**config.mk**
```make
export PLATFORM = asap7
export DESIGN_NAME = riscv_insn_prefetch
export DESIGN_NICKNAME = d
export VERILOG_FILES = /design/src/rtl/riscv_insn_prefetch.sv
export SDC_FILE = /design/constraint.sdc
export NUM_CORES = 1
export LEC_CHECK = 0
export ABC_CLOCK_PERIOD_IN_PS = 969
export BUFFER_PORTS_ARGS = -buffer_cell BUFx2_ASAP7_75t_R
export CORE_ASPECT_RATIO = 0.9
export CORE_MARGIN = 1
export CORE_UTILIZATION = 31
export CORNER = TC
export CTS_CLUSTER_DIAMETER = 15
export DETAILED_ROUTE_END_ITERATION = 8
export GPL_TIMING_DRIVEN = 0
export RECOVER_POWER = 100
export SKIP_CTS_REPAIR_TIMING = 1
export SLEW_MARGIN = 15
export SYNTH_ARGS = -nofsm -noshare
export SYNTH_HDL_FRONTEND = slang
export SYNTH_SLANG_ARGS = --single-unit
```
**constraint.sdc**
```tcl
# times in ps, capacitances in fF
create_clock -name clock -period 969 [get_ports clock]
set_clock_uncertainty 15 [all_clocks]
set_input_delay 242.25 -clock clock [delete_from_list [all_inputs] [get_ports clock]]
set_output_delay 242.25 -clock clock [all_outputs]
set_load 1 [all_outputs]
```
**src/rtl/riscv_insn_prefetch.sv**
```systemverilog
// Instruction prefetch buffer: issues sequential fetches, queues in-order responses for decode.
// Define RISCV_PREFETCH_PERF_EN to add the stall_count decode-starvation counter.
module riscv_insn_prefetch #(
  parameter int              XLEN     = 32,
  parameter int              DEPTH    = 4,
  parameter logic [XLEN-1:0] RESET_PC = '0
) (
  input  logic            clock,
  input  logic            reset,
  output logic            mem_req_valid,
  input  logic            mem_req_ready,
  output logic [XLEN-1:0] mem_req_addr,
  input  logic            mem_resp_valid,
  input  logic [XLEN-1:0] mem_resp_data,
  input  logic            redirect_valid,
  input  logic [XLEN-1:0] redirect_pc,
  output logic            insn_valid,
  input  logic            insn_ready,
  output logic [XLEN-1:0] insn_data,
  output logic [XLEN-1:0] insn_pc
`ifdef RISCV_PREFETCH_PERF_EN
  ,
  output logic [31:0]     stall_count
`endif
);

  localparam int AW = $clog2(DEPTH);
  localparam int PW = AW + 1;

  logic [XLEN-1:0] pc_q, pc_d;
  logic [PW-1:0]   outst_q, outst_d;
  logic [PW-1:0]   discard_q, discard_d;
  logic [PW-1:0]   wptr_q, wptr_d, rptr_q, rptr_d;
  logic [PW-1:0]   pcq_wptr_q, pcq_wptr_d, pcq_rptr_q, pcq_rptr_d;
  logic [XLEN-1:0] fifo_data_q [DEPTH];
  logic [XLEN-1:0] fifo_pc_q   [DEPTH];
  logic [XLEN-1:0] pcq_q       [DEPTH];

  logic [PW-1:0]   occ;
  logic [PW:0]     inflight;
  logic            empty, full;
  logic            req_hs, resp_ok, push, pop;

  assign occ      = wptr_q - rptr_q;
  assign inflight = {1'b0, occ} + {1'b0, outst_q};
  assign empty    = (wptr_q == rptr_q);
  assign full     = (wptr_q[AW] != rptr_q[AW]) && (wptr_q[AW-1:0] == rptr_q[AW-1:0]);

  // Buffered plus in-flight words never exceed DEPTH, so every response has a slot.
  assign mem_req_valid = !reset && !redirect_valid && (discard_q == '0) &&
                         (inflight < (PW+1)'(DEPTH));
  assign mem_req_addr  = pc_q;
  assign insn_valid    = !reset && !empty;
  assign insn_data     = insn_valid ? fifo_data_q[rptr_q[AW-1:0]] : '0;
  assign insn_pc       = insn_valid ? fifo_pc_q[rptr_q[AW-1:0]] : '0;

  assign req_hs  = mem_req_valid && mem_req_ready;
  assign resp_ok = mem_resp_valid && (outst_q != '0);
  assign pop     = insn_valid && insn_ready && !redirect_valid;
  assign push    = resp_ok && (discard_q == '0) && !redirect_valid && (!full || pop);

  always_comb begin
    pc_d       = pc_q;
    discard_d  = discard_q;
    wptr_d     = wptr_q;
    rptr_d     = rptr_q;
    pcq_wptr_d = pcq_wptr_q;
    pcq_rptr_d = pcq_rptr_q;
    outst_d    = outst_q + PW'(req_hs) - PW'(resp_ok);
    if (req_hs) begin
      pc_d       = pc_q + XLEN'(4);
      pcq_wptr_d = pcq_wptr_q + PW'(1);
    end
    // Every accepted response retires its PC-queue entry, whether kept or dropped.
    if (resp_ok) pcq_rptr_d = pcq_rptr_q + PW'(1);
    if (resp_ok && (discard_q != '0)) discard_d = discard_q - PW'(1);
    if (push) wptr_d = wptr_q + PW'(1);
    if (pop) rptr_d = rptr_q + PW'(1);
    if (redirect_valid) begin
      pc_d      = redirect_pc;
      rptr_d    = wptr_q;
      discard_d = outst_q - PW'(resp_ok);
    end
  end

  always_ff @(posedge clock) begin
    if (reset) begin
      pc_q       <= RESET_PC;
      outst_q    <= '0;
      discard_q  <= '0;
      wptr_q     <= '0;
      rptr_q     <= '0;
      pcq_wptr_q <= '0;
      pcq_rptr_q <= '0;
    end else begin
      pc_q       <= pc_d;
      outst_q    <= outst_d;
      discard_q  <= discard_d;
      wptr_q     <= wptr_d;
      rptr_q     <= rptr_d;
      pcq_wptr_q <= pcq_wptr_d;
      pcq_rptr_q <= pcq_rptr_d;
    end
  end

  always_ff @(posedge clock) begin
    if (push) begin
      fifo_data_q[wptr_q[AW-1:0]] <= mem_resp_data;
      fifo_pc_q[wptr_q[AW-1:0]]   <= pcq_q[pcq_rptr_q[AW-1:0]];
    end
    if (req_hs) pcq_q[pcq_wptr_q[AW-1:0]] <= pc_q;
  end

`ifdef RISCV_PREFETCH_PERF_EN
  logic [31:0] stall_q, stall_d;

  always_comb begin
    stall_d = stall_q;
    if (insn_ready && !insn_valid && (stall_q != '1)) stall_d = stall_q + 32'd1;
  end

  always_ff @(posedge clock) begin
    if (reset) stall_q <= '0;
    else       stall_q <= stall_d;
  end

  assign stall_count = stall_q;
`endif

endmodule

```
==> results of run 1 <==
[path summary, 6_finish.rpt]
kind	start	to	slack [ps]	cells past startpoint
worst max-delay path	reset	insn_pc[9]	199	7
worst min register to register	fifo_pc_q[0][5]	fifo_pc_q[0][5]	39	1
worst min-delay path	fifo_pc_q[0][5]	fifo_pc_q[0][5]	39	1
worst max register to register	rptr_q[0]	pcq_q[3][11]	488	11
[state kept, by name (all words and copies together) (netlist names), named ones only]
signal        flops
pcq_rptr_q        2
rptr_q            3
wptr_q            3
fifo_pc_q       128
mem_req_addr     32
discard_q         3
fifo_data_q     128
pcq_wptr_q        2
outst_q           3
pcq_q           128
[worst reg2reg max path: cells and delay by family, from the launching register on]
| kind | cells | stage delay [ps] |
|---|---|---|
| AO/OA/AOI/OAI | 2 | 59 |
| adder cells (fa/ha/maj) | 1 | 63 |
| AND/OR/NAND/NOR | 4 | 125 |
| flip-flops | 1 | 65 |
| buffers and inverters | 4 | 137 |
[stage by stage]
stage                     cell area, um^2  power [W]
after floorplan                     299.8   0.001420
after global placement              319.8   0.001514
after detailed placement            319.8   0.001515
after CTS                           330.9   0.001930
after global routing                329.7   0.001978
final                               329.7   0.001921
[power by group through the flow]
stage | combinational [W] | clock [W] | sequential [W]
detailed placement | 0.000623 | 0 | 0.000892
CTS | 0.000625 | 0.000432 | 0.000873
global placement | 0.000622 | 0 | 0.000892
global route | 0.000653 | 0.000446 | 0.000879
finish | 0.000621 | 0.000430 | 0.000871
floorplan | 0.000537 | 0 | 0.000883
[per-layer routing]
metal | up-vias | GRT usage
M1 | 8148 | -
M2 | 11450 | 0.1994
M3 | 884 | 0.1417
M4 | 102 | 0.01430
M5 | 0 | 0.01044
M6 | 0 | 0
M7 | - | 0
[kinds of logic (layout without fill, tap and decap cells)]
logic type | Yosys count | in the layout | synth area share
AOI/OAI and AO/OA | 755 | 755 | 0.2652
and+or+nand+nor | 728 | 728 | 0.2165
DFF | 436 | 436 | 0.4241
buffers and inverters | 421 | 627 | 0.08268
xor gates and xnor gates | 18 | 18 | 0.009775
adders and majority gates | 3 | 3 | 0.001799
[final cells by class]
type / count / area [um^2]
Timing Repair Buffer: 166 / 12.10
Clock buffer: 37 / 10.83
Tap cell: 271 / 7.902
Sequential cell: 436 / 127.1
Clock inverter: 3 / 0.2479
Inverter: 244 / 10.67
Buffer: 177 / 13.14
Multi-Input combinational cell: 1504 / 147.6
Fill cell: 4604 / 624.6
[synthesized netlist by cell type, drive strengths merged]
library cell	count	area (um^2)
AND3	20	1.779
AO211	2	0.4666
NAND2	368	32.19
OR4	18	1.837
OAI21	4	0.4666
INV	244	10.70
AO32	14	1.633
AO21	173	15.13
OR5	6	0.6998
MAJ	1	0.1312
AOI21	69	8.048
FA	2	0.4082
OR3	21	1.852
AOI211	2	0.3499
AND5	6	0.8748
OA21	308	31.43
NOR2	89	7.844
AND2	182	15.92
AO33	2	0.2916
OA211	168	19.60
BUF	177	14.08
NAND3	4	0.6415
OA221	1	0.2333
AO22	5	0.6561
OR2	12	1.050
OA31	2	0.4374
XNOR2	12	1.954
AO221	3	0.4666
AOI22	2	0.2916
XOR2	6	0.9769
AND4	2	0.2041
DFFHQN	436	127.1
==> reports/metrics.yaml, run 1 <==
status: "complete, no violations"
synth.ff_latch_count: 436
cp_max_fo: 10
m2_length_um: 3297
place_congestion: 0.5497
ant_nets: 0
overflow: 0
p_clk_frac: 0.224
die_h_um: 31.50
dieArea_um2: 1096
p_switching_w: 0.0005548
post_drt_wl_per_cell_um: 2.504
p_per_area_nw_per_um2: 5828
drv_slew: 0
grt_pass1_vias: 17970
stdcell_count: 2838
yosys_warnings: 1
drive_above_1_share: 0.4211
die_w_um: 34.78
io_pins: 168
tritoncts: "done"
clock-sinks: 436
avgViaCountPerCell: 7.253
critPathKind: "in2out"
relSlewSlack: 0.7193
grt_pass1_wl_um: 10470
grt_max_degree: 27
first_iter_violations: 434
topRoutingLayerUsed: "M5"
hold_viol_final: 0
io_buffers: 166
detailroute.wirelength.m3_um: 3162
hold_slack_ps: 39.22
syn_area_um2: 299.8
mostFrequentLayoutCells: "436 x DFFHQNx1, 368 x NAND2x1, 338 x BUFx2"
p_int_w: 0.001366
clk_latency_ps: 98
syn_avg_cell_area_um2: 0.1270
hp-class: "reg2reg"
syn_nets: 2433
syn2layout_area_growth_pct: 9.965
swShare: 0.2888
maxCapViolations: 0
total_leakage_power_nw: 322.5
slowest_stage: "OA31x2"
grt_use_total: 0.07507
rows: 108
tightest_slew_ps: 89.81
cts_buffer_depth: 3
start_util: 0.3142
nets: 2624
m4_length_um: 493
synth-seq-area-share: 0.4241
synthCells: 2361
dp.cells: 2798
cp_cell_sequence: "BUFx2 > INVx1 > OA31x2 > BUFx2 > BUFx2 > OA21x2 > BUFx2"
cp.required_ps: 712
crit_family: "buffers and inverters"
irDropWorstVdd_uv: 2622
grt_setup_unrepaired: "no"
p_seq_frac: 0.453
setup_ws_ps: 198.6
hpwl_um: 5277
n_antenna_cell: 0
num_vias: 20580
cp.arrival_ps: 513
endpoint_kind: "output pin"
setup_viol: 0
drc_errors: 0
coreArea_um2: 954.2
p_comb_frac: 0.323
fmax_mhz: 1298
utilization: 0.3455
timing.final.crit_period_ps: 770.4
synthDistinctLibCells: 44
tns_ps: 0
critPathLaunchType: "primary input"
cts_made_buffers: 23
htreeDepth: 1
cp_num_buf_inv: 5
place_ws_ps: 230.2
timing.final.crit_share: 0.7951
dr.pass1.iters: 4
root_buffer: "BUFx8"
critPathMostFrequentCell: "BUFx2"
crit_path_max_incr_delay_ps: 52
clk_pin_slew_ps: 19
wl_um: 7107
final_common_cell: "DFFHQNx1"
Power figures use the tool's default switching activity.
==> inputs of run 2 (changes only) <==
Settings changed: ABC_CLOCK_PERIOD_IN_PS 969 to 640.
Clock period 969 ps to 640 ps, I/O delays scaled along.
==> run 2 against run 1 <==
  * Worst hold slack hardly changed
  * Worst setup slack lost 170 ps
  * Clock-buffer cell count unchanged
  * Critical endpoint unchanged
  * First-iteration DRC count rose by 4.6%
==> reports/metrics.yaml, run 2 (synthesis results as in run 1) <==
n_antenna_cell: 0
dr.pass1.iters: 4
hpwl_um: 5277
setup_viol: 0
timing.final.crit_share: 0.9547
hold_slack_ps: 39.23
placed_area_um2: 319.8
die_h_um: 31.50
final_common_cell: "DFFHQNx1"
cp_max_fo: 10
maxCapViolations: 0
critPathKind: "in2out"
htreeDepth: 1
relSlewSlack: 0.7193
timing.final.crit_period_ps: 611.0
p_per_area_nw_per_um2: 8819
coreArea_um2: 954.2
topRoutingLayerUsed: "M5"
num_vias: 20490
m2_length_um: 3300
cp.required_ps: 465
grt_pass1_wl_um: 10470
io_buffers: 166
grt_use_total: 0.07507
cts_buffer_depth: 3
whs_path_depth: 1
drv_slew: 0
tns_ps: 0
drive_above_1_share: 0.4207
dieArea_um2: 1096
fmax_mhz: 1637
first_iter_violations: 454
cp.arrival_ps: 436
syn2layout_area_growth_pct: 10.01
overflow: 0
root_buffer: "BUFx8"
hp-class: "reg2reg"
detailroute.wirelength.m3_um: 3155
drc_errors: 0
clk_latency_ps: 98
io_pins: 168
clock-sinks: 436
ant_nets: 0
reg2regPathDepth: 11
nets: 2624
tritoncts: "done"
clk_pin_slew_ps: 19
grt_pass1_vias: 17970
tightest_slew_ps: 89.81
status: "complete, no violations"
grt_setup_unrepaired: "no"
irDropWorstVdd_uv: 3969
design_area_um2: 329.8
endpoint_kind: "output pin"
mostFrequentLayoutCells: "436 x DFFHQNx1, 368 x NAND2x1, 338 x BUFx2"
cts_made_buffers: 23
hold_viol_final: 0
die_w_um: 34.78
m4_length_um: 491
critPathLaunchType: "primary input"
wl_um: 7100
rows: 108
start_util: 0.3142
total_leakage_power_nw: 322.6
place_congestion: 0.5497
avgViaCountPerCell: 7.220
post_drt_wl_per_cell_um: 2.502
grt_max_degree: 27
## run 2: final timing paths
kind	start	endpoint	slack [ps]
hold / removal	fifo_pc_q[0][5]	fifo_pc_q[0][5]	39
hold reg to reg	fifo_pc_q[0][5]	fifo_pc_q[0][5]	39
setup reg to reg	rptr_q[0]	pcq_q[3][11]	160
setup / recovery	reset	insn_pc[9]	29
## run 2: layout make-up
type                       count  area, um^2
clock inverter                 3      0.2479
clock buffer                  37       10.83
tap                          271       7.902
inverter                     244       10.67
timing repair buffer         166       12.10
multi-input combinational   1504       147.8
sequential                   436       127.1
fill                        4603       624.4
buffer                       177       13.14
## run 2: routing by layer
metal / global-route usage / vias to the layer above
M1: - / 8148
M2: 0.1994 / 11350
M3: 0.1417 / 889
M4: 0.01430 / 100
M5: 0.01044 / 0
M6: 0 / 0
M7: 0 / -
## run 2: per-stage QoR
stage                     setup slack [ps]  instances  total power (W)    util
after detailed placement             65.75       2798         0.002294  0.3351
after floorplan                      143.6       2361         0.002150       -
after CTS                            37.16       2838         0.002922  0.3467
final                                29.01       2838         0.002909  0.3456
after global placement               66.24       2798         0.002291  0.3351
after global routing                 23.18       2838         0.002995  0.3456
## run 2: power by group
part           internal [W]  switching [W]  total, W
clock              0.000364       0.000286  0.000650
sequential          0.00116       0.000154   0.00132
combinational      0.000540       0.000399  0.000940
total               0.00207       0.000840   0.00291
## run 2: critical path, cell delays in order
cell,delay [ps]
BUFx2,28
INVx1,40
OA31x2,53
BUFx2,45
BUFx2,44
OA21x2,34
BUFx2,22
==> inputs of run 3 (changes only) <==
Settings changed: BUFFER_PORTS_ARGS -buffer_cell BUFx2_ASAP7_75t_R to -buffer_cell BUFx4_ASAP7_75t_R.
==> run 3 against run 2 <==
  * Power decreased by 1.1%
  * Final cell count about the same
  * Via count increased by 2.9%
  * Maximum frequency increased by 0.54%
  * Largest cell class unchanged
==> reports/metrics.yaml, run 3 (synthesis results as in run 1) <==
drc_errors: 0
cts_made_buffers: 23
grt_use_total: 0.07669
rows: 108
clk_latency_ps: 98
cp.arrival_ps: 433
dieArea_um2: 1096
timing.final.crit_share: 0.9496
p_int_w: 0.002032
io_buffers: 166
drive_above_1_share: 0.4210
avgViaCountPerCell: 7.429
p_seq_frac: 0.459
grt_max_degree: 26
grt_pass1_wl_um: 10840
n_antenna_cell: 0
hold_viol_final: 0
grt_pass1_vias: 19180
coreArea_um2: 954.2
p_comb_frac: 0.335
maxCapViolations: 0
setup_viol: 0
start_util: 0.3142
tns_ps: 0
hpwl_um: 5529
relSlewSlack: 0.6882
io_pins: 168
root_buffer: "BUFx8"
place_congestion: 0.5645
clk_pin_slew_ps: 18
fmax_mhz: 1645
critPathLaunchType: "primary input"
multi_input_area_um2: 147.8
first_iter_violations: 408
hp-class: "reg2reg"
p_clk_frac: 0.207
post_drt_wl_per_cell_um: 2.545
clock-sinks: 436
die_h_um: 31.50
tightest_slew_ps: 99.78
drv_slew: 0
tritoncts: "done"
whs_path_depth: 1
swShare: 0.2935
overflow: 0
dr.pass1.iters: 4
n_fill_cell: 4368
nets: 2624
status: "complete, no violations"
critPathKind: "in2out"
endpoint_kind: "output pin"
final_common_cell: "DFFHQNx1"
cts_buffer_depth: 3
die_w_um: 34.78
irDropWorstVdd_uv: 3295
num_vias: 21090
syn2layout_area_growth_pct: 11.30
timing.final.crit_period_ps: 607.7
total_leakage_power_nw: 331.8
cp.required_ps: 465
reg2regPathDepth: 11
grt_setup_unrepaired: "no"
hold_slack_ps: 39.31
wl_um: 7226
seq_area_um2: 127.1
p_per_area_nw_per_um2: 8623
htreeDepth: 1
mostFrequentLayoutCells: "436 x DFFHQNx1, 368 x NAND2x1, 308 x OA21x2"
ant_nets: 0
cp_max_fo: 10
p_switching_w: 0.0008446
## run 3: cell types whose count changed in the layout (fill, tap and decap cells not counted), sizes merged
cell and delta:
BUF -2, INV +2, CKINVDC +1
## run 3: worst paths after layout
check / startpoint / endpoint / slack [ps]
setup reg to reg: rptr_q[0] / pcq_q[3][8] / 162
setup / recovery: reset / insn_pc[10] / 32
hold reg to reg: fifo_pc_q[1][24] / fifo_pc_q[1][24] / 39
hold / removal: fifo_pc_q[1][24] / fifo_pc_q[1][24] / 39
## run 3: layer usage
metal / vias up / GRT usage / wire [um]
M7: - / 0 / 0
M6: 0 / 0 / 0
M5: 0 / 0.01094 / 158
M4: 104 / 0.01655 / 661
M3: 1204 / 0.1504 / 3301
M2: 11630 / 0.1950 / 3105
M1: 8150 / - / -
## run 3: critical path, stage by stage
cell and delay, ps:
BUFx2 28, INVx1 41, OA31x2 50, BUFx2 42
BUFx2 44, OA21x2 33, BUFx4 27
## run 3: metrics by stage
step	instance area, um^2	utilization	instances	power (W)	worst slack [ps]
6_report	333.7	0.3497	2839	0.002877	32.27
5_1_grt	333.7	0.3497	2839	0.002965	19.64
4_1_cts	334.7	0.3508	2839	0.002891	32.95
3_5_place_dp	324.6	0.3402	2798	0.002317	63.62
3_3_place_gp	324.6	0.3402	2798	0.002305	62.74
2_1_floorplan	299.8	-	2361	0.002150	143.6
## run 3: power by group through the flow
stage / clock [W] / sequential (W) / combinational [W]
6_report: 0.000595 / 0.00132 / 0.000963
5_1_grt: 0.000623 / 0.00133 / 0.00101
4_1_cts: 0.000599 / 0.00132 / 0.000969
3_5_place_dp: 0 / 0.00135 / 0.000966
3_3_place_gp: 0 / 0.00135 / 0.000956
2_1_floorplan: 0 / 0.00134 / 0.000813
## run 3: cell type report
class                           count  area share
Buffer                            177     0.03937
Clock buffer                       35     0.02810
Clock inverter                      6    0.002141
Inverter                          244     0.03199
Multi-Input combinational cell   1504      0.4429
Sequential cell                   436      0.3810
Tap cell                          271     0.02368
Timing Repair Buffer              166     0.05078
